File: src/rtl/serial_adder.sv
// Bit-serial adder: one full_adder cell, LSB first, carry held in a flop between bits.
// A start in IDLE captures the operands; done pulses once the last bit has been summed.

module full_adder (
  output logic s,
  output logic cout,
  input  logic a,
  input  logic b,
  input  logic cin
);
  assign s    = a ^ b ^ cin;
  assign cout = (a & b) | (cin & (a ^ b));
endmodule

// state | meaning
// IDLE  | waiting for start; result from the previous add is held
// RUN   | one bit summed per edge, LSB first
// DONE  | result complete; done high for this single cycle
module serial_adder #(
  parameter int WIDTH = 8
) (
  input  logic             clk,
  input  logic             rst,
  input  logic             start,
  input  logic [WIDTH-1:0] a,
  input  logic [WIDTH-1:0] b,
  input  logic             cin,
  output logic             busy,
  output logic             done,
  output logic [WIDTH-1:0] sum,
  output logic             cout
);
  localparam int CNT_W = $clog2(WIDTH);
  localparam logic [CNT_W-1:0] LAST = CNT_W'(WIDTH - 1);

  typedef enum logic [1:0] {IDLE, RUN, DONE} state_t;

  state_t           state_q, state_d;
  logic [WIDTH-1:0] a_sr, b_sr, sum_q;
  logic             carry_q;
  logic [CNT_W-1:0] cnt;
  logic             fa_s, fa_cout;

  full_adder u_fa (
    .s    (fa_s),
    .cout (fa_cout),
    .a    (a_sr[0]),
    .b    (b_sr[0]),
    .cin  (carry_q)
  );

  always_ff @(posedge clk or posedge rst) begin
    if (rst) state_q <= IDLE;
    else     state_q <= state_d;
  end

  always_comb begin
    state_d = state_q;
    case (state_q)
      IDLE:    if (start) state_d = RUN;
      RUN:     if (cnt == LAST) state_d = DONE;
      DONE:    state_d = IDLE;
      default: state_d = IDLE;
    endcase
  end

  always_comb begin
    busy = (state_q == RUN);
    done = (state_q == DONE);
  end

  // The carry flop doubles as the carry-out register once the last bit is in.
  always_ff @(posedge clk or posedge rst) begin
    if (rst) begin
      a_sr    <= '0;
      b_sr    <= '0;
      sum_q   <= '0;
      carry_q <= 1'b0;
      cnt     <= '0;
    end else begin
      case (state_q)
        IDLE: begin
          if (start) begin
            a_sr    <= a;
            b_sr    <= b;
            carry_q <= cin;
            cnt     <= '0;
          end
        end
        RUN: begin
          a_sr    <= {1'b0, a_sr[WIDTH-1:1]};
          b_sr    <= {1'b0, b_sr[WIDTH-1:1]};
          sum_q   <= {fa_s, sum_q[WIDTH-1:1]};
          carry_q <= fa_cout;
          cnt     <= cnt + CNT_W'(1);
        end
        default: ;
      endcase
    end
  end

  assign sum  = sum_q;
  assign cout = carry_q;
endmodule

File: config.mk
export PLATFORM = ihp-sg13g2
export DESIGN_NAME = serial_adder
export DESIGN_NICKNAME = d
export VERILOG_FILES = /design/src/rtl/serial_adder.sv
export SDC_FILE = /design/constraint.sdc
export NUM_CORES = 1
export LEC_CHECK = 0
export CAP_MARGIN = 10
export CORE_MARGIN = 22
export CORE_UTILIZATION = 40
export CTS_CLUSTER_DIAMETER = 40
export DETAILED_ROUTE_END_ITERATION = 16
export DONT_BUFFER_PORTS = 1
export HOLD_SLACK_MARGIN = 0.08
export SLEW_MARGIN = 20
export SYNTH_ARGS = -nofsm -noshare
export SYNTH_HDL_FRONTEND = slang
export SYNTH_SLANG_ARGS = --single-unit
File: constraint.sdc
create_clock -name clk -period 2 [get_ports clk]
set_clock_uncertainty 0.05 [all_clocks]
set_input_delay 0 -clock clk [delete_from_list [all_inputs] [get_ports clk]]
set_output_delay 0 -clock clk [all_outputs]
set_load 0.005 [all_outputs]
==> summary.md, run 1 <==
| Metric | Value |
|---|---|
| Outcome | finished clean |
| Drt drc | 0 |
| Critical Path, Cell by Cell | o21ai_1, a22oi_1, dlygate4sd3_1, inv_1 |
| Crit path kind | register to register |
| Worst setup EP type | register |
| DIE WIDTH | 123 um |
| Fillers | 322 |
| Initial Util | 42.2% |
| Post-layout minimum cycle time | 1.23 ns |
| Vias in the first global route | 1012 |
| Slew @ Worst Pin | 0.277 ns |
| Data required, critical path | 2.05 ns |
| Initial antenna violation count | 0 |
| GR Util Metal4 | 0.0609% |
| Metal2 usage | 10.8% |
| Largest net degree at the start of global routing | 9 |
| Core area | 5990 um2 |
| Peak supply drop | 0.00296 V |
| All-Layer GR Usage | 4.14% |
| Post-route ant nets | 0 |
| Seq cells post-synth | 30 |
| Critical path peak fanout | 7 |
| Mapped Area | 2530 um2 |
| Crit path launch type | register |
| Post-synth cell types | 21 |
| Vias per std cell | 6.24 |
| Syn_nets | 124 |
| Syn Inst Count | 104 |
| Nets | 162 |
| Post-DP HPWL | 3100 um |
| Fin crit share | 61.7% |
| Area after DPL | 2510 um2 |
| Pins Over Slew Limit | 0 |
| Top Ports | 31 |
| Unrepaired setup endpoints after global routing | no |
| CTS tree | done |
| Max-fanout violation count | 0 |
| Clock net sink count | 30 |
| # diodes | 0 |
| Dpl ws | 0.801 ns |
| Metal3 Use GR | 6.25% |
| Global-route wire length before repair | 6720 um |
| Worst skew pair latency | 0.21 ns |
| IO buf count | 0 |
| Cell Pwr Density | 767 nW/um2 |
| Worst path max stage delay | 0.41 ns |
| Total iterations of the first detailed-routing run | 2 |
| Hold Crit Class | input port to register |
| Gr ovfl total | 0 |
| Placer Congestion | 0.492 |
| Delay-heaviest family, CP | buffers and inverters |
| Fmax | 811 MHz |
| Power, Total | 2.29 mW |
| Hold Vio Cnt, Final | 0 |
| Detailed Route WL | 4120 um |
| Setup WS post-layout | 0.766 ns |
| Syn_area_per_cell | 24.3 um2 |
| Synth-to-layout area growth | 18.3% |
| DR vias | 886 |
| 1st-iter DRT viols | 28 |
| Tapcell Cnt | 0 |
| Maxcap violations | 0 |
| CP arrival | 1.28 ns |
| Global route hottest layer | Metal2 |
| CTS Buf Count | 9 |
| Synth warn | 1 |
| Die area | 15200 um2 |
| Post-layout util | 49.9% |
| Wire per inst | 29.0 um |
| CTS H-tree depth | 3 |
| Die Ht | 123 um |
| Fraction of layout cells with a size suffix above 1 | 8.45% |
| Std cell rows | 20 |
| Buf+Inv Stages, Crit Path | 2 |
| Clk slew on worst S/H paths | 0.04 ns |
| Clock Tree Root | buf_4 |
| Post-synthesis sequential area ratio | 58.1% |
| Setup TNS Final | 0 ns |
| Finished Cell Area | 2990 um2 |
| Clk buf depth | 2 |
| PostCTS Resize Cnt | 0 |
| CP max-delay cell | dlygate4sd3_1 |
| Pleak | 209 nW |
| Setup violations, final | 0 |
| Worst slew margin | 89.0% |
[kinds of logic after synthesis]
| kind of cell | synth area share, % |
|---|---|
| multiplexers | 25.2 |
| flip-flops | 58.1 |
| AO/OA/AOI/OAI | 5.67 |
| AND/OR/NAND/NOR | 4.74 |
| buffers and inverters | 5.10 |
| XOR/XNOR | 1.15 |
[final timing paths]
check / slack (ns) / to / depth (start not counted) / startpoint
max: 0.77 / b_sr[7] / 4 / state_q[0]
min: 0.26 / cout / 3 / cin
max reg2reg: 0.77 / b_sr[7] / 4 / state_q[0]
min reg2reg: 0.27 / cnt[2] / 1 / cnt[2]
max in group asynchronous: 1.05 / sum[1] / 4 / rst
min in group asynchronous: 0.34 / a_sr[1] / 2 / rst
[flip-flops by register name, indices dropped and copies added (netlist names)]
register and cells:
cnt 3, a_sr 8, cout 1, state_q 2, sum 8, b_sr 8
[synthesized netlist by cell type]
cell type / instances / area share (%)
buf_8: 4 / 3.7
mux2_2: 1 / 0.79
nor2_1: 3 / 0.86
inv_1: 5 / 1.1
nand3_1: 1 / 0.36
mux2_1: 34 / 24
o21ai_1: 8 / 2.9
nand2b_2: 1 / 0.57
xnor2_1: 1 / 0.57
nand4_1: 1 / 0.43
dfrbpq_1: 30 / 58
a21o_1: 2 / 1.0
nor3_1: 1 / 0.36
nor2b_1: 2 / 0.72
a22oi_1: 2 / 0.86
xor2_1: 1 / 0.57
a221oi_1: 1 / 0.57
inv_2: 1 / 0.29
and4_1: 1 / 0.57
nand2_1: 3 / 0.86
a21oi_1: 1 / 0.36
[worst reg2reg max path, delay by kind of cell, from the launching register on]
kind,cells,stage delay [ns]
AO/OA/AOI/OAI,2,0.40
flip-flops,1,0.23
buffers and inverters,2,0.44
[through the flow]
stage / std cells / hold WS, ns
2_1_floorplan: 104 / 0.0844
3_3_place_gp: 110 / 0.0991
3_5_place_dp: 110 / 0.0957
4_1_cts: 142 / 0.250
5_1_grt: 142 / 0.247
6_report: 142 / 0.259
[routing by layer]
metal / up-vias / wire length [um] / part of all wire [%]
Metal3: 10 / 1730 / 42
Metal4: 0 / 30 / 0.73
Metal5: - / 0 / 0
Metal2: 403 / 2370 / 57
Metal1: 473 / - / -
[cell usage in the layout (no fill, tap or decap), types with 2 or more instances in the layout]
cell type,instances
mux2_1,34
dfrbpq_1,30
dlygate4sd3_1,21
buf_1,10
buf_4,9
o21ai_1,8
inv_1,7
nand2_1,3
nor2_1,3
a21o_1,2
nor2b_1,2
a22oi_1,2
[power by group]
group	total, mW	internal (mW)	switching, mW
registers	1.33	1.19	0.135
logic	0.663	0.422	0.241
clock network	0.303	0.167	0.136
[repair_timing]
action | in CTS | in global routing
setup buffers | 0 | 0
hold endpoints to repair | 22 | 0
hold buffers | 21 | 0
[cell type report]
| class | count | area (um2) | share of cell area (%) |
|---|---|---|---|
| clock buffer | 9 | 131 | 4.37 |
| clock inverter | 2 | 10.9 | 0.364 |
| inverter | 6 | 34.5 | 1.15 |
| multi-input combinational | 64 | 929 | 31.1 |
| sequential | 30 | 1470 | 49.2 |
| timing repair buffer | 31 | 415 | 13.9 |
(Power assumes the default switching activity.)
==> run 2, diff against run 1 <==
clock period = 1.1 ns   (was 2 ns; I/O delays follow)
==> run 2 against run 1 <==
Setup slack lost 0.70 ns. Global-route usage shrank 0.085 points. Cell count grew 1.4%. Hold slack lost 0.14 ns. First-iteration DRC count grew 130%. Non-clock buffer count grew 2. Wire length is essentially flat. Via count grew 3.5%. Core utilization grew 0.48 points. Total power grew 84%.
==> summary.md, run 2 (same netlist as run 1, synthesis figures left out) <==
| Metric | Value |
|---|---|
| Wire length on Metal2 | 2260 um (-4.3%) |
| Maxcap violations | 0 (unchanged) |
| Commonest non-fill, non-tap cell in the layout | mux2_1 |
| # diodes | 0 (unchanged) |
| Data required, critical path | 1.13 ns (-0.92 ns) |
| Crit path launch type | register |
| Die area | 15200 um2 (unchanged) |
| Top Ports | 31 (unchanged) |
| Initial antenna violation count | 0 (unchanged) |
| Post-CTS Setup Inserts | 0 (unchanged) |
| Setup TNS Final | 0 ns (unchanged) |
| Synth-to-layout area growth | 19.5% |
| Buf+Inv Stages, Crit Path | 1 (-1) |
| Outcome | finished clean |
| Hold endpoint | cnt[0] |
| Tapcell Cnt | 0 (unchanged) |
| Worst slew margin | 90.3% (+1.4 points) |
| Critical Path, Cell by Cell | nor2_1, a22oi_1, dlygate4sd3_1, o21ai_1 |
| Worst r2r dst | a_sr[7] |
| Worst skew pair latency | 0.22 ns (about the same) |
| RR Startpoint | state_q[1] |
| DR vias | 917 (+3.5%) |
| Gr ovfl total | 0 (unchanged) |
| Worst setup EP type | register |
| Drt drc | 0 (unchanged) |
| Worst reg-to-reg path cell count | 4 (unchanged) |
| CTS H-tree depth | 3 (unchanged) |
| DIE WIDTH | 123 um (unchanged) |
| Std cell rows | 20 (unchanged) |
| Nets | 164 (+1.2%) |
| Metal4 routed WL | 38 um (+27%) |
| CTS tree | done |
| 1st-iter DRT viols | 64 (+130%) |
| CP arrival | 1.07 ns (-0.21 ns) |
| Clock Tree Root | buf_4 |
| Delay-heaviest family, CP | buffers and inverters |
| Placer Congestion | 0.501 (+1.8%) |
| Clk buf depth | 2 (unchanged) |
| Largest net degree at the start of global routing | 9 (unchanged) |
| Pleak | 208 nW (-0.55%) |
| Initial Util | 42.2% (unchanged) |
| Clock net sink count | 30 (unchanged) |
| Metal3 WL | 1820 um (+5.3%) |
| Slew @ Worst Pin | 0.242 ns (-0.0347 ns) |
| Post-route ant nets | 0 (unchanged) |
| Post-layout minimum cycle time | 1.04 ns (-0.198 ns) |
| Hold Crit Class | input port to register |
| Wire per inst | 28.6 um (-1.4%) |
| Fin crit share | 94.1% (+32 points) |
| Total iterations of the first detailed-routing run | 3 (+1) |
| HP Start | start |
| Vias in the first global route | 1051 (+3.9%) |
| Max-fanout violation count | 0 (unchanged) |
| Fmax | 966 MHz (+19%) |
| Setup violations, final | 0 (unchanged) |
| Cell Pwr Density | 1400 nW/um2 (+82%) |
| Crit path kind | register to register |
| Detailed Route WL | 4120 um (about the same) |
| Worst path max stage delay | 0.40 ns (about the same) |
| All-Layer GR Usage | 4.05% (-0.085 points) |
| Layout Cells excl Fill | 144 (+1.4%) |
| Clk slew on worst S/H paths | 0.04 ns (about the same) |
| Fillers | 325 (+0.93%) |
| Core area | 5990 um2 (unchanged) |
| Pins Over Slew Limit | 0 (unchanged) |
| Fraction of layout cells with a size suffix above 1 | 11.8% (+3.4 points) |
| Peak supply drop | 0.00558 V (+89%) |
| Hold path depth | 3 (unchanged) |
| Post-Place Cells | 113 (+2.7%) |
| Post-DP HPWL | 3030 um (-2.1%) |
| Global-route wire length before repair | 6620 um (-1.5%) |
| R2r setup slk | 0.06 ns (-0.70 ns) |
| CP max-delay cell | dlygate4sd3_1 |
| Critical path peak fanout | 4 (-3) |
| Vias per std cell | 6.37 (+2.1%) |
| CTS Buf Count | 9 (unchanged) |
| Unrepaired setup endpoints after global routing | no |
| Hold Vio Cnt, Final | 0 (unchanged) |
| Die Ht | 123 um (unchanged) |
| Commonest non-fill, non-tap cells in the layout | 34 x mux2_1, 30 x dfrbpq_1, 20 x dlygate4sd3_1, 9 x buf_4 |
| IO buf count | 0 (unchanged) |
==> run 2: cell type report <==
class / instances / area [um2] / share of cell area, %
Sequential cell: 30 / 1470 / 48.7
Clock buffer: 9 / 131 / 4.33
Multi-Input combinational cell: 64 / 929 / 30.8
Inverter: 6 / 34.5 / 1.14
Timing Repair Buffer: 33 / 445 / 14.7
Clock inverter: 2 / 10.9 / 0.361
==> run 2: where the power goes <==
group          switching (mW)  total, mW  internal [mW]
Combinational           0.445       1.23          0.788
Clock                   0.256      0.559          0.304
Sequential              0.251       2.42           2.17
Total                   0.952       4.21           3.26
==> run 2: through the flow <==
stage / setup WS, ns / hold slack [ns] / utilization, % / instance area (um2) / power, mW
6_report: 0.0647 / 0.122 / 50.4 / 3020 / 4.21
5_1_grt: 0.0183 / 0.124 / 50.4 / 3020 / 4.43
4_1_cts: 0.0559 / 0.117 / 50.4 / 3020 / 4.24
3_5_place_dp: 0.0550 / 0.0997 / 42.6 / 2550 / 3.62
3_3_place_gp: 0.0838 / 0.0900 / 42.6 / 2550 / 3.59
2_1_floorplan: 0.207 / 0.0844 / - / 2530 / 3.47
==> run 2: metal layers <==
metal,track usage [%],vias to the layer above,share of wire (%)
Metal3,6.20,6,44
Metal5,0,-,0
Metal2,10.5,436,55
Metal4,0,0,0.92
Metal1,-,475,-
==> run 2: worst max path at each step <==
stage	slack (ns)	to	from	depth (start not counted)
finish	0.06	a_sr[7]	state_q[1]	4
global placement	0.08	a_sr[1]	state_q[1]	4
detailed placement	0.06	a_sr[1]	state_q[1]	4
CTS	0.06	a_sr[1]	state_q[1]	4
global route	0.02	a_sr[7]	state_q[1]	4
floorplan	0.21	a_sr[0]	state_q[0]	3
==> run 2: what timing repair did <==
action                                 4_1_cts  5_1_grt
endpoints found under the hold margin       22        0
hold buffers                                20        0
setup endpoints to repair                    0        2
resized for setup                            0        1
==> run 2: worst min-delay path, stage by stage <==
cell,delay [ns]
o21ai_1,0.07
buf_1,0.14
a21o_1,0.14
==> run 3, diff against run 2 <==
CORE_UTILIZATION = 48   (was 40)
PLACE_DENSITY = 0.68   (was not set)
SYNTH_HIERARCHICAL = 1   (was not set)
==> run 3 against run 2 <==
Core utilization increased by 8.4 points. Count of clock-buffer cells in the layout stayed put. Highest routed layer unchanged. Cell count rose by 23%. Die area decreased by 9.2%. Wire length rose by 19%. Fmax grew 3.5%. First-iteration DRC count rose by 23%. Largest power group unchanged. Synthesized area increased by 3.2%. Combinational power decreased by 29%.
==> summary.md, run 3 <==
| Metric | Value |
|---|---|
| PostCTS Resize Cnt | 0 (unchanged) |
| Initial Util | 49.4% (+7.2 points) |
| Metal4 routed WL | 111 um (+190%) |
| Leading area contributor after synthesis | dfrbpq_1 |
| Delay-heaviest family, CP | buffers and inverters |
| CTS H-tree depth | 3 (unchanged) |
| Clk buf depth | 2 (unchanged) |
| Dpl ws | 0.156 ns (+0.101 ns) |
| Fraction of layout cells with a size suffix above 1 | 7.91% (-3.9 points) |
| Clk slew on worst S/H paths | 0.04 ns (about the same) |
| Wire per inst | 27.7 um (-3.1%) |
| Synth-to-layout area growth | 19.0% |
| Worst skew pair latency | 0.22 ns (about the same) |
| Wire length on Metal2 | 2620 um (+16%) |
| Setup TNS Final | 0 ns (unchanged) |
| Finished Cell Area | 3100 um2 (+2.8%) |
| Metal3 WL | 2170 um (+20%) |
| Fmax | 999 MHz (+3.5%) |
| Largest cells by area after synthesis | dfrbpq_1 56%, o21ai_1 11%, a22oi_1 8.3%, mux2_1 7.0%, nor2b_1 5.2% |
| Std cell rows | 19 (-5.0%) |
| Die Ht | 118 um (-4.7%) |
| Critical path peak fanout | 8 (+4) |
| All-Layer GR Usage | 5.26% (+1.2 points) |
| Post-DP HPWL | 3600 um (+19%) |
| Initial antenna violation count | 0 (unchanged) |
| Simple-gate share of the synthesized area | 9.54% (+4.8 points) |
| Commonest non-fill, non-tap cells in the layout | 33 x o21ai_1, 30 x dfrbpq_1, 20 x a22oi_1, 19 x dlygate4sd3_1, 17 x buf_1 |
| Syn Inst Count | 138 (+33%) |
| Data required, critical path | 1.14 ns (about the same) |
| Pleak | 159 nW (-24%) |
| Cell Pwr Density | 1220 nW/um2 (-13%) |
| Primary FF master, synth | dfrbpq_1 |
| Vias in the first global route | 1134 (+7.9%) |
| Crit path launch type | input port |
| Largest net degree at the start of global routing | 15 (+6) |
| Synth top area share | 56.4% (-1.8 points) |
| XOR/XNOR Fraction of Synth Area | 1.11% (-0.035 points) |
| Peak supply drop | 0.00594 V (+6.5%) |
| Vias per std cell | 6.55 (+2.9%) |
| Commonest cells post-synth | 33 x o21ai_1, 30 x dfrbpq_1, 20 x a22oi_1, 15 x nor2b_1, 10 x mux2_1 |
| Worst slew margin | 91.0% (+0.66 points) |
| Critical Path, Cell by Cell | dlygate4sd3_1, buf_1, nor2_2, buf_4, o21ai_1, o21ai_1 |
| Setup WS post-layout | 0.0993 ns (+0.0346 ns) |
| CTS tree | done |
| Hold Crit Class | register to register |
| Clock Tree Root | buf_4 |
| Slew @ Worst Pin | 0.226 ns (-0.0166 ns) |
| Maxcap violations | 0 (unchanged) |
| Syn_area_per_cell | 18.9 um2 (-22%) |
| Power, Total | 3.77 mW (-10%) |
| 1st-iter DRT viols | 79 (+23%) |
| Core area | 5270 um2 (-12%) |
| Gr ovfl total | 0 (unchanged) |
| CTS Buf Count | 9 (unchanged) |
| Pins Over Slew Limit | 0 (unchanged) |
| Detailed Route WL | 4910 um (+19%) |
| Clock net sink count | 30 (unchanged) |
| Post-synthesis sequential area ratio | 56.4% (-1.8 points) |
| Post-synthesis compound-gate area fraction | 20.5% (+15 points) |
| Crit path kind | input port to register |
| Post-synth cell types | 21 (unchanged) |
| Tapcell Cnt | 0 (unchanged) |
| CP most frequent cell | o21ai_1 |
| IO buf count | 0 (unchanged) |
| Top Ports | 31 (unchanged) |
| Syn_nets | 158 (+27%) |
| Post-layout minimum cycle time | 1.00 ns (-0.0346 ns) |
| Commonest non-fill, non-tap cell in the layout | o21ai_1 |
| Worst path max stage delay | 0.37 ns (-0.03 ns) |
| Placer Congestion | 0.518 (+3.3%) |
| Mapped Area | 2610 um2 (+3.2%) |
| Worst setup EP type | register |
| Hold Vio Cnt, Final | 0 (unchanged) |
| Post-route ant nets | 0 (unchanged) |
| Worst hold slack | 0.250 ns (+0.128 ns) |
| Unrepaired setup endpoints after global routing | no |
| Area after DPL | 2640 um2 (+3.4%) |
| DIE WIDTH | 118 um (-4.7%) |
| CP arrival | 1.04 ns (-0.03 ns) |
| Seq cells post-synth | 30 (unchanged) |
| Fin crit share | 91.0% (-3.1 points) |
| Nets | 197 (+20%) |
| Buf+Inv Stages, Crit Path | 3 (+2) |
| Drt drc | 0 (unchanged) |
| Multiplexer area fraction after synthesis | 6.96% (-18 points) |
| Setup violations, final | 0 (unchanged) |
| # diodes | 0 (unchanged) |
| Largest family of logic cells by synthesized area | compound AO/OA/AOI/OAI gates |
| Synth warn | 4 (+3) |
| CP max-delay cell | dlygate4sd3_1 |
| Outcome | finished clean |
| DR vias | 1160 (+26%) |
| Dominant cell by count in the synthesized netlist | o21ai_1 |
| Global-route wire length before repair | 7680 um (+16%) |
| Total iterations of the first detailed-routing run | 4 (+1) |
| Max-fanout violation count | 0 (unchanged) |
| Die area | 13900 um2 (-9.2%) |
-- run 3: worst paths after layout --
kind                       depth (start not counted)  slack, ns       start         end
max reg2reg                                        4       0.14  state_q[0]     b_sr[5]
min                                                2       0.25     a_sr[1]     a_sr[1]
min reg2reg                                        2       0.25     a_sr[1]     a_sr[1]
min in group asynchronous                          2       0.41         rst  state_q[1]
max in group asynchronous                          3       0.30         rst      cnt[2]
max                                                6        0.1       start     a_sr[5]
-- run 3: worst register-to-register path: cells and delay by family, from the launching register on --
family                 cells  stage delay [ns]
AO/OA/AOI/OAI              2             0.21
flip-flops                 1             0.20
buffers and inverters      2             0.36
-- run 3: layout make-up --
| cell class | count | area [um2] |
|---|---|---|
| inverter | 3 | 16.3 |
| fill | 264 | 2170 |
| timing repair buffer | 39 | 481 |
| clock inverter | 2 | 10.9 |
| multi-input combinational | 94 | 994 |
| sequential | 30 | 1470 |
| clock buffer | 9 | 131 |
-- run 3: logic make-up after synthesis --
kind of cell    Yosys count
compound gates           55
xor+xnor                  2
buf+inv                  14
flops                    30
mux                      10
simple gates             27
-- run 3: repair_timing --
| item | in CTS | in global routing |
|---|---|---|
| setup buffers | 0 | 0 |
| endpoints found under the hold margin | 25 | 0 |
| hold buffers | 19 | 0 |
| setup endpoints to repair | 0 | 0 |
-- run 3: through the flow --
step / util [%] / cells
floorplan: - / 138
global placement: 50.0 / 145
detailed placement: 50.0 / 145
CTS: 58.5 / 175
global route: 58.8 / 177
finish: 58.8 / 177
-- run 3: metal layers --
metal | vias to the layer above | share of wire [%] | track usage (%)
Metal4 | 0 | 2.3 | 0
Metal5 | - | 0 | 0
Metal3 | 28 | 44 | 7.90
Metal1 | 598 | - | -
Metal2 | 534 | 53 | 13.9
-- run 3: where the power goes --
group          switching [mW]  internal [mW]
clock network           0.250          0.303
registers               0.240           2.10
logic                   0.395          0.483
